### config.mk
export PLATFORM = asap7
export DESIGN_NAME = axis_packetizer
export DESIGN_NICKNAME = d
export VERILOG_FILES = /design/src/rtl/axis_packetizer.sv
export SDC_FILE = /design/constraint.sdc
export NUM_CORES = 1
export LEC_CHECK = 0
export CORE_ASPECT_RATIO = 1.4
export CORE_MARGIN = 1.2
export CORE_UTILIZATION = 30
export CORNER = TC
export DETAILED_ROUTE_END_ITERATION = 12
export DONT_BUFFER_PORTS = 1
export HOLD_SLACK_MARGIN = 2.0
export PLACE_DENSITY_LB_ADDON = 0.05
export SYNTH_ARGS = -nofsm -noshare
export SYNTH_HDL_FRONTEND = slang
export SYNTH_SLANG_ARGS = --single-unit
### constraint.sdc
# times in ps, capacitances in fF
create_clock -name aclk -period 380 [get_ports aclk]
set_input_delay 76 -clock aclk [delete_from_list [all_inputs] [get_ports aclk]]
set_output_delay 76 -clock aclk [all_outputs]
set_load 2 [all_outputs]
### src/rtl/axis_packetizer.sv
// ---------------------------------------------------------------------------
// axis_packetizer
//
// Frames a continuous AXI4-Stream of samples into fixed-length packets and
// marks the final beat of each packet with M_AXIS_tlast. The result feeds a
// DMA / RAM-writer stage.
//
// Datapath: one output register plus a one-entry skid register. Every output
// comes straight from a flop. S_AXIS_tready is registered too. The skid entry
// catches the single beat that can arrive in the cycle when the master side
// first stalls. Because of it, a full 1 beat/cycle rate holds while
// M_AXIS_tready stays high, and no beat is lost or duplicated under
// backpressure.
//
// Framing: a three-state FSM (IDLE / RUN / STOP) gates acceptance.
// cfg_length is captured only at a packet start, so a change never affects a
// packet that is already under way. Dropping enable always lets the current
// packet finish before acceptance stops. tlast is decided when a beat is
// accepted and then travels with its data through both registers.
//
// Ports:
//   aclk           in   clock, rising edge
//   aresetn        in   synchronous active-low reset
//   enable         in   1 = start/continue packetizing, 0 = stop after packet
//   cfg_length     in   beats per packet, sampled at each packet start
//   S_AXIS_tready  out  slave ready (registered)
//   S_AXIS_tvalid  in   slave valid
//   S_AXIS_tdata   in   slave data
//   M_AXIS_tready  in   master ready
//   M_AXIS_tvalid  out  master valid
//   M_AXIS_tdata   out  master data
//   M_AXIS_tlast   out  last beat of packet
//   packet_count   out  packets fully transferred on the master side
// ---------------------------------------------------------------------------
module axis_packetizer #(
    parameter int AXIS_TDATA_WIDTH = 32,
    parameter int LENGTH_WIDTH     = 16,
    parameter int COUNT_WIDTH      = 32
) (
    input  logic                        aclk,
    input  logic                        aresetn,
    input  logic                        enable,
    input  logic [LENGTH_WIDTH-1:0]     cfg_length,
    output logic                        S_AXIS_tready,
    input  logic                        S_AXIS_tvalid,
    input  logic [AXIS_TDATA_WIDTH-1:0] S_AXIS_tdata,
    input  logic                        M_AXIS_tready,
    output logic                        M_AXIS_tvalid,
    output logic [AXIS_TDATA_WIDTH-1:0] M_AXIS_tdata,
    output logic                        M_AXIS_tlast,
    output logic [COUNT_WIDTH-1:0]      packet_count
);

    localparam logic [LENGTH_WIDTH-1:0] LEN_ONE = LENGTH_WIDTH'(1);
    localparam logic [COUNT_WIDTH-1:0]  CNT_ONE = COUNT_WIDTH'(1);

    typedef enum logic [1:0] {
        ST_IDLE = 2'd0,
        ST_RUN  = 2'd1,
        ST_STOP = 2'd2
    } state_t;

    // ---------------------------------------------------------------------
    // Registers
    // ---------------------------------------------------------------------
    state_t                        r_state;
    logic [LENGTH_WIDTH-1:0]       r_len;       // beats in the current packet
    logic [LENGTH_WIDTH-1:0]       r_cnt;       // beats accepted so far
    logic                          r_s_tready;
    logic                          r_m_valid;
    logic [AXIS_TDATA_WIDTH-1:0]   r_m_data;
    logic                          r_m_last;
    logic                          r_sk_valid;
    logic [AXIS_TDATA_WIDTH-1:0]   r_sk_data;
    logic                          r_sk_last;
    logic [COUNT_WIDTH-1:0]        r_pkt_cnt;

    // ---------------------------------------------------------------------
    // Wires
    // ---------------------------------------------------------------------
    state_t                        w_state_nxt;
    logic                          w_s_fire;
    logic                          w_m_fire;
    logic                          w_out_free;
    logic                          w_is_last;
    logic                          w_boundary;
    logic                          w_start;
    logic                          w_permit_nxt;
    logic                          w_m_valid_nxt;
    logic [AXIS_TDATA_WIDTH-1:0]   w_m_data_nxt;
    logic                          w_m_last_nxt;
    logic                          w_sk_valid_nxt;
    logic [AXIS_TDATA_WIDTH-1:0]   w_sk_data_nxt;
    logic                          w_sk_last_nxt;
    logic                          w_s_tready_nxt;

    assign w_s_fire   = S_AXIS_tvalid & r_s_tready;
    assign w_m_fire   = r_m_valid & M_AXIS_tready;
    // The output register can take a new beat this cycle if it is empty now
    // or if its current beat leaves this cycle.
    assign w_out_free = ~r_m_valid | M_AXIS_tready;
    // r_len is never 0 while beats are accepted, so len-1 cannot underflow
    // in any cycle where this matters.
    assign w_is_last  = (r_cnt == (r_len - LEN_ONE));
    assign w_boundary = w_s_fire & w_is_last;

    // ---------------------------------------------------------------------
    // FSM process 1: state register
    // ---------------------------------------------------------------------
    // NOTE: sequential state uses non-blocking assignments, and reset is
    // sampled on the clock edge, so reset behaves like any other
    // synchronous input.
    always_ff @(posedge aclk) begin
        if (!aresetn) begin
            r_state <= ST_IDLE;
        end else begin
            r_state <= w_state_nxt;
        end
    end

    // ---------------------------------------------------------------------
    // FSM process 2: next-state logic
    // ---------------------------------------------------------------------
    // NOTE: every combinational output gets a default before the case, so
    // no path leaves it unassigned and no latch is inferred.
    always_comb begin
        w_state_nxt = r_state;
        case (r_state)
            ST_IDLE: begin
                if (enable && (cfg_length != '0)) begin
                    w_state_nxt = ST_RUN;
                end
            end
            ST_RUN: begin
                if (w_boundary) begin
                    // A packet just closed. Stop cleanly if enable fell or
                    // if the next packet would have zero length.
                    if (!enable || (cfg_length == '0)) begin
                        w_state_nxt = ST_IDLE;
                    end
                end else if (!enable) begin
                    w_state_nxt = ST_STOP;
                end
            end
            ST_STOP: begin
                // Finish the packet. A re-asserted enable is ignored here
                // and takes effect from IDLE.
                if (w_boundary) begin
                    w_state_nxt = ST_IDLE;
                end
            end
            default: w_state_nxt = ST_IDLE;
        endcase
    end

    // ---------------------------------------------------------------------
    // FSM process 3: state-derived controls
    // ---------------------------------------------------------------------
    always_comb begin
        w_permit_nxt = (w_state_nxt != ST_IDLE);
        w_start      = (r_state == ST_IDLE) && (w_state_nxt == ST_RUN);
    end

    // ---------------------------------------------------------------------
    // Packet length / beat counter
    // ---------------------------------------------------------------------
    always_ff @(posedge aclk) begin
        if (!aresetn) begin
            r_len <= '0;
            r_cnt <= '0;
        end else if (w_start) begin
            r_len <= cfg_length;
            r_cnt <= '0;
        end else if (w_s_fire) begin
            if (w_is_last) begin
                // Re-latch here so a new cfg_length applies only from the
                // next packet onward.
                r_cnt <= '0;
                r_len <= cfg_length;
            end else begin
                r_cnt <= r_cnt + LEN_ONE;
            end
        end
    end

    // ---------------------------------------------------------------------
    // Output register + skid register next-state
    // ---------------------------------------------------------------------
    always_comb begin
        w_m_valid_nxt  = r_m_valid;
        w_m_data_nxt   = r_m_data;
        w_m_last_nxt   = r_m_last;
        w_sk_valid_nxt = r_sk_valid;
        w_sk_data_nxt  = r_sk_data;
        w_sk_last_nxt  = r_sk_last;

        if (w_out_free) begin
            if (r_sk_valid) begin
                // The older beat in the skid entry goes out first, which
                // keeps beats in order.
                w_m_valid_nxt = 1'b1;
                w_m_data_nxt  = r_sk_data;
                w_m_last_nxt  = r_sk_last;
                if (w_s_fire) begin
                    w_sk_data_nxt = S_AXIS_tdata;
                    w_sk_last_nxt = w_is_last;
                end else begin
                    w_sk_valid_nxt = 1'b0;
                end
            end else if (w_s_fire) begin
                w_m_valid_nxt = 1'b1;
                w_m_data_nxt  = S_AXIS_tdata;
                w_m_last_nxt  = w_is_last;
            end else begin
                w_m_valid_nxt = 1'b0;
            end
        end else if (w_s_fire) begin
            // The master is stalled. S_AXIS_tready was still high this
            // cycle, so this beat lands in the (empty) skid entry.
            w_sk_valid_nxt = 1'b1;
            w_sk_data_nxt  = S_AXIS_tdata;
            w_sk_last_nxt  = w_is_last;
        end

        // Accept next cycle only while the FSM allows it and the skid entry
        // can still absorb one beat if the master stalls.
        w_s_tready_nxt = w_permit_nxt & ~w_sk_valid_nxt;
    end

    always_ff @(posedge aclk) begin
        if (!aresetn) begin
            r_s_tready <= 1'b0;
            r_m_valid  <= 1'b0;
            r_m_data   <= '0;
            r_m_last   <= 1'b0;
            r_sk_valid <= 1'b0;
            r_sk_data  <= '0;
            r_sk_last  <= 1'b0;
        end else begin
            r_s_tready <= w_s_tready_nxt;
            r_m_valid  <= w_m_valid_nxt;
            r_m_data   <= w_m_data_nxt;
            r_m_last   <= w_m_last_nxt;
            r_sk_valid <= w_sk_valid_nxt;
            r_sk_data  <= w_sk_data_nxt;
            r_sk_last  <= w_sk_last_nxt;
        end
    end

    // ---------------------------------------------------------------------
    // Completed-packet counter (wraps naturally)
    // ---------------------------------------------------------------------
    always_ff @(posedge aclk) begin
        if (!aresetn) begin
            r_pkt_cnt <= '0;
        end else if (w_m_fire && r_m_last) begin
            r_pkt_cnt <= r_pkt_cnt + CNT_ONE;
        end
    end

    assign S_AXIS_tready = r_s_tready;
    assign M_AXIS_tvalid = r_m_valid;
    assign M_AXIS_tdata  = r_m_data;
    assign M_AXIS_tlast  = r_m_last;
    assign packet_count  = r_pkt_cnt;

endmodule

==> impl_metrics.ini, run 1 <==
[status]
outcome = finished clean

[setup_path]
worstPathMaxFanout = 5
crit_path_start_kind = flip-flop
cp-end-kind = flip-flop
timing_worst_setup_path_type = flip-flop to flip-flop
worst_ep_required_time_ps = 450
cp.arrival_ps = 440

[route]
antenna_left = 0
vias_per_cell = 6.68
drt_wl_total_mm = 2.07
firstDrtPassIters = 4
routed-via-count = 6382
drc_errors = 0
drtIter0Drc = 81
wl_per_cell_microns = 2.17

[synthesis]
synth_area_leaders = DFFHQNx1 (41%), NAND2x1 (9.1%), OA211x2 (8.1%)
synth_area_sq_um = 96.4
postSynthCellCount = 728
yosys.area.top_type_share_pct = 40.8
synth_area_per_cell_sq_um = 0.132
yosysTopAreaCell = DFFHQNx1
yosysWarnings = 1
yosysUniqueCellTypes = 33
ys_seq_area_share_pct = 40.8
synth_nets = 781
synthFlopType = DFFHQNx1
async_reset_ff_share_pct = 0
yosys_register_bits = 135

[global_route]
grt_pass1_wl_mm = 3.14
grt_start_max_net_pins = 134
grt_usage_pct = 6.01
grt_pass1_vias = 6122
grt.overflow.total = 0

[layout]
final_design_area_no_fill_sq_um = 111
nFillCells = 1483
final_util_pct = 35.0
area_growth_pct = 15.0
drive_gt1_share_pct = 35.6
num_antenna_cells = 0
multi_input_area_sq_um = 50.0
regArea_sq_um = 39.4
nNetsFinal = 842

[floorplanning]
rows = 78
start_util_pct = 30.4
die-area_sq_um = 414
ios = 120
die_width_microns = 17.6
coreArea_sq_um = 317
die_h_microns = 23.6

[timing]
finalCritPeriodShare_pct = 97.2
rsz0062_at_grt = true
relSlewSlack_pct = 49.5
setup_viol = 0
hold_viol_final = 0
drv_slew = 0
layout_min_cycle_time_ps = 369
max_freq_mhz = 2710
fin_skew_ps = 6.13
tightest_slew_ps = 162

[worst_hold_path]
hold_class = primary input to flip-flop

[placed_design]
gp_congestion = 0.499
placed_area_sq_um = 101
io_buffers = 0
hpwl_mm = 1.41

[cts]
clock_latency_ps = 86
cts_htree_levels = 4
root_buffer = BUFx4
cts_tree = done
clk_pin_slew_ps = 15
cts_buffers = 17
clock_path_buffers = 2
cts.sink_count = 135

[power]
p_leak_nw = 100
powerDensity_nw_per_um2 = 9560
irDropWorstVdd_v = 0.00316

[run]
maxCapViolCount = 0
-- sequential cells by signal (all words and copies together) (netlist names) --
name and cells:
r_sk_data 32, packet_count 32, M_AXIS_tvalid 1, r_state 2
r_len 16, M_AXIS_tdata 32, r_sk_last 1, r_cnt 16
r_sk_valid 1, S_AXIS_tready 1, M_AXIS_tlast 1
-- final cells by class --
cell class / instances / area share [%]
multi-input combinational: 464 / 45.1
sequential: 135 / 35.5
clock buffer: 28 / 5.17
timing repair buffer: 90 / 6.77
tap: 156 / 4.10
inverter: 81 / 3.19
clock inverter: 2 / 0.131
-- worst max-delay path, stage by stage, from the launching register on --
cell and delay, ps:
DFFHQNx1 53, OR2x2 29, OR5x1 60, OR5x1 66, OR5x1 55, OR3x1 40, XNOR2x2 32, AND2x2 19
-- kinds of logic (layout without fill, tap and decap cells) --
| kind of cell | Yosys count | after routing | share of synthesized area [%] |
|---|---|---|---|
| XOR/XNOR | 38 | 38 | 6.34 |
| flip-flops | 135 | 135 | 40.8 |
| buffers and inverters | 129 | 201 | 7.50 |
| AO/OA/AOI/OAI | 149 | 149 | 19.0 |
| AND/OR/NAND/NOR | 277 | 277 | 26.3 |
-- routing by layer --
metal  routed length [microns]  GRT usage [%]  part of all wire (%)  up-vias
M2                         811           12.2                    39     3476
M4                         181           2.97                   8.7       56
M3                        1010           12.1                    49      243
M7                           0              0                     0        -
M1                           -              -                     -     2607
M5                          68           2.17                   3.3        0
M6                           0              0                     0        0
-- final timing paths --
| kind | start | endpoint | slack, ps | depth (start not counted) |
|---|---|---|---|---|
| worst max register to register | M_AXIS_tlast$_SDFFE_PN0P_ | packet_count[29]$_SDFFE_PN0P_ | 11 | 7 |
| worst min register to register | packet_count[3]$_SDFFE_PN0P_ | packet_count[3]$_SDFFE_PN0P_ | 70 | 2 |
| worst min-delay path | M_AXIS_tready | packet_count[0]$_SDFFE_PN0P_ | 13 | 3 |
| worst max-delay path | M_AXIS_tlast$_SDFFE_PN0P_ | packet_count[29]$_SDFFE_PN0P_ | 11 | 7 |
-- stage by stage --
step                      TNS (ps)  total power, mW  setup slack (ps)  std cells  hold slack, ps
after floorplan              -4.30            0.571             -4.25        728            66.4
after global placement      -0.757            0.580            -0.757        872            69.1
after detailed placement     -1.00            0.580             -1.00        872            69.8
after CTS                        0             1.06              6.52        914            2.04
after global routing        -0.379             1.09            -0.379        956            6.31
final                            0             1.06              10.6        956            13.2
-- timing repair --
| action | 4_1_cts | 5_1_grt |
|---|---|---|
| gates resized for setup | 0 | 2 |
| hold endpoints to repair | 12 | 37 |
| hold buffers | 12 | 37 |
| setup buffers | 0 | 5 |
| endpoints found under the setup margin | 0 | 11 |
-- cell usage after synthesis, types with 2 or more instances --
| cell type | number |
|---|---|
| DFFHQNx1 | 135 |
| NAND2x1 | 100 |
| INVx1 | 81 |
| OA211x2 | 67 |
| BUFx2 | 41 |
| AO21x1 | 40 |
| NOR2x1 | 40 |
| AND3x1 | 34 |
| OR3x1 | 27 |
| XNOR2x2 | 24 |
| AND2x2 | 18 |
| AND4x1 | 18 |
| OA221x2 | 16 |
| OR2x2 | 13 |
| XOR2x2 | 13 |
| OAI21x1 | 11 |
| OR5x1 | 10 |
| OR4x1 | 9 |
| AOI21x1 | 6 |
| AND5x1 | 5 |
| BUFx3 | 5 |
| OA21x2 | 3 |
| OA22x2 | 2 |
-- report_power, final --
group	switching [mW]	total (mW)	internal, mW
clock	0.170	0.482	0.312
sequential	0.0115	0.455	0.444
combinational	0.0582	0.123	0.0646
total	0.240	1.06	0.820
-- placed cells by master (no fill, tap or decap), types with 3 or more instances in the layout --
cell type	instances
XNOR2x2	24
AO21x1	38
OR2x2	13
OAI21x1	11
BUFx3	35
BUFx10	21
NOR2x1	40
AOI21x1	6
AND4x1	18
OR3x1	27
INVx1	81
AND2x2	18
BUFx2	49
AND3x1	33
BUFx6f	6
AND5x1	4
OA221x2	16
OR4x1	9
NAND2x1	100
OR5x1	10
DFFHQNx1	133
OA211x2	67
BUFx4f	4
XOR2x2	13
OA21x2	3
Note: power is estimated with default switching activity, not from simulation.
==> run 2, diff against run 1 <==
--- a/config.mk
+++ b/config.mk
@@ -5,6 +5,7 @@
 export SDC_FILE = /design/constraint.sdc
 export NUM_CORES = 1
 export LEC_CHECK = 0
+export ABC_AREA = 1
 export CORE_ASPECT_RATIO = 1.4
 export CORE_MARGIN = 1.2
 export CORE_UTILIZATION = 30
==> run 2 against run 1 <==
Net effect:
- combinational power is 32% higher
- clock power up 29%
- fmax grew 1.4%
- die area increased by 10%
- first-iteration DRC count grew 100%
- sequential share of layout area shrank 3.2 points
- critical endpoint is now r_len[8]$_SDFFE_PN0P_
==> impl_metrics.ini, run 2 <==
[setup_path]
cp_top_family = simple AND/OR/NAND/NOR gates
cp-end-kind = flip-flop
worst_ep_required_time_ps = 441
path_buf_inv = 1
timing_worst_setup_path_type = flip-flop to flip-flop
worstPathMaxFanout = 16
crit_path_top_delay_cell = DFFHQNx2
cp_cell_sequence = NAND2x2 > NOR2x2 > NAND2x2 > NOR2x1 > NAND2x1 > AOI21x1 > NAND2x2 > NOR2x1 > NAND2x2 > NOR2x2 > AOI21x1 > BUFx6f > NAND2x1 > AOI21x1
crit_top_cell = NAND2x2
slowest_delay_ps = 71
cp.arrival_ps = 425
crit_path_start_kind = flip-flop

[layout]
nNetsFinal = 964
final_cell_mix = DFFHQNx1 (133), INVx1 (132), NAND2x1 (94)
drive_gt1_share_pct = 29.4
fin_cells = 1087
final_common_cell = DFFHQNx1
area_growth_pct = 13.5
num_antenna_cells = 0

[timing]
fin_skew_ps = 5.90
setup_viol = 0
rsz0062_at_grt = true
relSlewSlack_pct = 35.2
drv_slew = 0
layout_min_cycle_time_ps = 364
fin_ws_ps = 15.7
max_freq_mhz = 2750
tightest_slew_ps = 207
hold_viol_final = 0
finalCritPeriodShare_pct = 95.9

[cts]
clock_latency_ps = 79
cts.sink_count = 135
cts_tree = done
cts_htree_levels = 4
root_buffer = BUFx8
cts_buffers = 17
clock_path_buffers = 2
clk_pin_slew_ps = 13

[route]
wl_per_cell_microns = 2.23
vias_per_cell = 6.45
routed-via-count = 7012
drtIter0Drc = 166
drt_wl_total_mm = 2.43
drc_errors = 0
antenna_left = 0
firstDrtPassIters = 3

[synthesis]
synth_comb_area_leader = simple AND/OR/NAND/NOR gates
synth_area_sq_um = 107
synthFlopType = DFFHQNx1
synth_area_per_cell_sq_um = 0.122
yosysTopAreaCell = DFFHQNx1
synth-compound-area-share_pct = 23.5
yosys.area.top_type_share_pct = 36.6
yosys_register_bits = 135
ys_seq_area_share_pct = 36.6
synth_nets = 935
yosys-top-cells-count = INVx1 (136), DFFHQNx1 (135), NAND2x1 (95), NOR2x1 (90), OA21x2 (83)
yosysMostFrequentCell = INVx1
synth_fa_ha_area_share_pct = 0
synth_xor_area_share_pct = 4.06
yosysUniqueCellTypes = 28
yosys.area_share.simple_pct = 27.6
synth_area_leaders = DFFHQNx1 (37%), OA21x2 (7.9%), NAND2x1 (7.7%)
postSynthCellCount = 882
yosysWarnings = 1
async_reset_ff_share_pct = 0

[power]
irDropWorstVdd_v = 0.00502
powerDensity_nw_per_um2 = 10100
p_leak_nw = 110

[placed_design]
io_buffers = 0
gp_congestion = 0.529
hpwl_mm = 1.83
dp_slack_ps = 9.47
dp.cells = 1028

[status]
outcome = finished clean

[worst_hold_path]
hold_class = primary input to flip-flop

[floorplanning]
rows = 82
ios = 120
coreArea_sq_um = 353
die-area_sq_um = 456
start_util_pct = 30.5
die_width_microns = 18.4
die_h_microns = 24.8

[global_route]
grt_busiest_layer = M3
gr-usage-m2_pct = 12.9
grt.overflow.total = 0
grt_usage_pct = 6.56
grt_start_max_net_pins = 91
grt_pass1_wl_mm = 3.72
use_m3_pct = 13.9
grt_pass1_vias = 6765
gr-usage-m4_pct = 2.59

[run]
maxCapViolCount = 0
==> run 2: per-layer routing <==
| layer | up-vias | wire length (microns) |
|---|---|---|
| M1 | 2920 | - |
| M2 | 3736 | 898 |
| M4 | 84 | 168 |
| M6 | 0 | 0 |
| M5 | 0 | 114 |
| M3 | 272 | 1250 |
| M7 | - | 0 |
==> run 2: stage by stage <==
step / area (sq um) / TNS [ps] / util, % / total power, mW / hold WS (ps)
finish: 122 / 0 / 34.6 / 1.23 / 8.06
global route: 122 / -12.8 / 34.6 / 1.27 / 3.69
CTS: 121 / 0 / 34.2 / 1.24 / 2.68
detailed placement: 111 / 0 / 31.6 / 0.615 / 59.6
global placement: 111 / 0 / 31.6 / 0.615 / 59.6
floorplan: 108 / -86.6 / - / 0.603 / 57.1
==> run 2: kinds of logic after synthesis <==
kind of cell           Yosys count
buffers and inverters          174
AND/OR/NAND/NOR                307
XOR/XNOR                        27
flip-flops                     135
AO/OA/AOI/OAI                  239
==> run 2: worst paths after layout <==
| path | slack [ps] | startpoint | depth (start not counted) | to |
|---|---|---|---|---|
| setup / recovery | 16 | r_len[3]$_SDFFE_PN0P_ | 14 | r_len[8]$_SDFFE_PN0P_ |
| hold / removal | 8 | aresetn | 2 | packet_count[26]$_SDFFE_PN0P_ |
| setup reg to reg | 16 | r_len[3]$_SDFFE_PN0P_ | 14 | r_len[8]$_SDFFE_PN0P_ |
| hold reg to reg | 59 | packet_count[21]$_SDFFE_PN0P_ | 1 | packet_count[21]$_SDFFE_PN0P_ |
==> run 2: final cells by class <==
class                   count  area, sq um
fillers                  1689          231
multi-input cells         573         59.7
flip-flops and latches    135         39.4
clock buffers              25         7.33
inverters                 136         6.01
well taps                 164         4.78
repair buffers             48         4.18
clock inverters             6        0.539
==> run 2: report_power, final <==
part           internal [mW]  switching [mW]
sequential             0.443         0.00813
combinational         0.0706          0.0917
clock                  0.417           0.203
total                  0.931           0.303
==> run 2: timing repair <==
| action | CTS | global route |
|---|---|---|
| hold buffers | 17 | 0 |
| endpoints found under the hold margin | 17 | 0 |
| setup buffers | 0 | 11 |
| gates resized for setup | 0 | 7 |
| endpoints found under the setup margin | 0 | 31 |
==> run 3, diff against run 2 <==
--- a/config.mk
+++ b/config.mk
@@ -14,6 +14,7 @@
 export DONT_BUFFER_PORTS = 1
 export HOLD_SLACK_MARGIN = 2.0
 export PLACE_DENSITY_LB_ADDON = 0.05
+export REMOVE_ABC_BUFFERS = 1
 export SYNTH_ARGS = -nofsm -noshare
 export SYNTH_HDL_FRONTEND = slang
 export SYNTH_SLANG_ARGS = --single-unit
==> run 3 against run 2 <==
Net effect:
- critical endpoint is now r_len[12]$_SDFFE_PN0P_
- global-route usage decreased by 0.16 points
- critical path type unchanged
- fmax decreased by 0.88%
- setup slack got worse by 3.2 ps
- design area increased by 0.31%
- die area unchanged
- first-iteration DRC count decreased by 37%
- largest cell class unchanged
- clock skew increased by 0.79 ps
==> impl_metrics.ini, run 3 (synthesized netlist as in run 2, its figures left out) <==
[layout]
area_growth_pct = 13.8
regArea_sq_um = 39.4
nNetsFinal = 963
final_util_pct = 34.7
nFillCells = 1752
multi_input_area_sq_um = 59.4
fin_cells = 1086
final_cell_mix = DFFHQNx1 (133), INVx1 (133), NAND2x1 (93)
drive_gt1_share_pct = 29.0
final_design_area_no_fill_sq_um = 122
num_antenna_cells = 0

[cts]
cts_buffers = 17
cts_tree = done
root_buffer = BUFx8
clk_pin_slew_ps = 13
clock_latency_ps = 80
clock_path_buffers = 2
cts_htree_levels = 4
cts.sink_count = 135

[power]
power.switching_mw = 0.302
p_leak_nw = 110
fin_total_pwr_mw = 1.26
powerDensity_nw_per_um2 = 10300
comb_power_share_pct = 12.9
irDropWorstVdd_v = 0.00467
seq_power_share_pct = 35.8
clock_power_share_pct = 51.3
intPower_mw = 0.957
swShare_pct = 24.0

[floorplanning]
ios = 120
rows = 82
coreArea_sq_um = 353
die_h_microns = 24.8
die-area_sq_um = 456
die_width_microns = 18.4
start_util_pct = 30.5

[route]
drc_errors = 0
drt_wl_total_mm = 2.40
firstDrtPassIters = 4
vias_per_cell = 6.63
routed-via-count = 7196
wl_per_cell_microns = 2.21
antenna_left = 0
drtIter0Drc = 105

[timing]
layout_min_cycle_time_ps = 368
fin_ws_ps = 12.5
finalCritPeriodShare_pct = 96.7
max_freq_mhz = 2720
setup_viol = 0
drv_slew = 0
tightest_slew_ps = 161
fin_skew_ps = 6.69
relSlewSlack_pct = 49.6
rsz0062_at_grt = true
hold_viol_final = 0

[setup_path]
timing_worst_setup_path_type = flip-flop to flip-flop
cp-end-kind = flip-flop
cp.arrival_ps = 426
worst_ep_required_time_ps = 438
r2r-end = r_len[12]$_SDFFE_PN0P_
worstPathMaxFanout = 8
r2r_cells = 14
timing.rr.start = r_len[3]$_SDFFE_PN0P_
r2r_setup_slack_ps = 12
crit_path_start_kind = flip-flop

[placed_design]
gp_congestion = 0.522
placed_area_sq_um = 111
dp_slack_ps = 11.3
dp.cells = 1028
io_buffers = 0
hpwl_mm = 1.75

[worst_hold_path]
hold_class = primary input to flip-flop
hold_path_depth = 2
hold_start = S_AXIS_tvalid
whs_endpoint = r_cnt[14]$_SDFFE_PP0P_

[global_route]
grt_start_max_net_pins = 91
grt.overflow.total = 0
grt_pass1_wl_mm = 3.67
grt_usage_pct = 6.39
grt_pass1_vias = 6912

[status]
outcome = finished clean

[run]
maxCapViolCount = 0
## run 3: metrics by stage
step | setup TNS (ps) | hold slack [ps]
after floorplan | -15546 | 57.1
after global placement | 0 | 59.2
after detailed placement | 0 | 59.5
after CTS | 0 | 8.70
after global routing | -23.3 | 7.97
final | 0 | 11.9
## run 3: worst max path at each step
| stage | start | end | depth (start not counted) |
|---|---|---|---|
| finish | r_len[3]$_SDFFE_PN0P_ | r_len[12]$_SDFFE_PN0P_ | 14 |
| floorplan | r_sk_valid$_SDFF_PN0_ | r_sk_data[0]$_SDFFE_PN0P_ | 5 |
| CTS | r_len[3]$_SDFFE_PN0P_ | r_len[10]$_SDFFE_PN0P_ | 14 |
| global placement | r_len[3]$_SDFFE_PN0P_ | r_len[12]$_SDFFE_PN0P_ | 14 |
| global route | r_len[3]$_SDFFE_PN0P_ | r_len[10]$_SDFFE_PN0P_ | 14 |
| detailed placement | r_len[3]$_SDFFE_PN0P_ | r_len[10]$_SDFFE_PN0P_ | 14 |
## run 3: layer usage
layer	share of wire [%]	GRT usage, %	wire length [microns]	vias up
M7	0	0	0	-
M6	0.12	0	3	0
M5	5.0	2.47	121	3
M4	7.0	2.55	169	80
M3	51	13.4	1220	268
M2	37	12.7	891	3927
M1	-	-	-	2918
## run 3: power by group through the flow
stage	sequential, mW	clock, mW	combinational, mW
3_5_place_dp	0.462	0	0.152
4_1_cts	0.451	0.658	0.156
2_1_floorplan	0.462	0	0.133
6_report	0.451	0.646	0.163
3_3_place_gp	0.462	0	0.151
5_1_grt	0.451	0.673	0.172
## run 3: what timing repair did
| action | CTS | global route |
|---|---|---|
| endpoints found under the setup margin | 0 | 23 |
| hold buffers | 16 | 0 |
| endpoints found under the hold margin | 16 | 0 |
| setup buffers | 0 | 10 |
| gates resized for setup | 0 | 8 |
## run 3: critical path, cell delays in order, from the launching register on
cell and delay [ps]:
DFFHQNx2 71, NAND2x2 27, NOR2x2 24, BUFx3 25, AO31x2 18, NAND2x1 14
NOR2x1 17, NAND2x2 19, NOR2x1 17, NAND2x2 21, NOR2x2 13, AOI21x1 22
BUFx6f 27, NAND2x1 12, AOI21x1 12
## run 3: cell type report
| type | count | area share, % |
|---|---|---|
| multi-input combinational | 573 | 48.6 |
| sequential | 135 | 32.2 |
| clock buffer | 26 | 6.35 |
| inverter | 136 | 4.90 |
| tap | 164 | 3.91 |
| timing repair buffer | 47 | 3.50 |
| clock inverter | 5 | 0.524 |
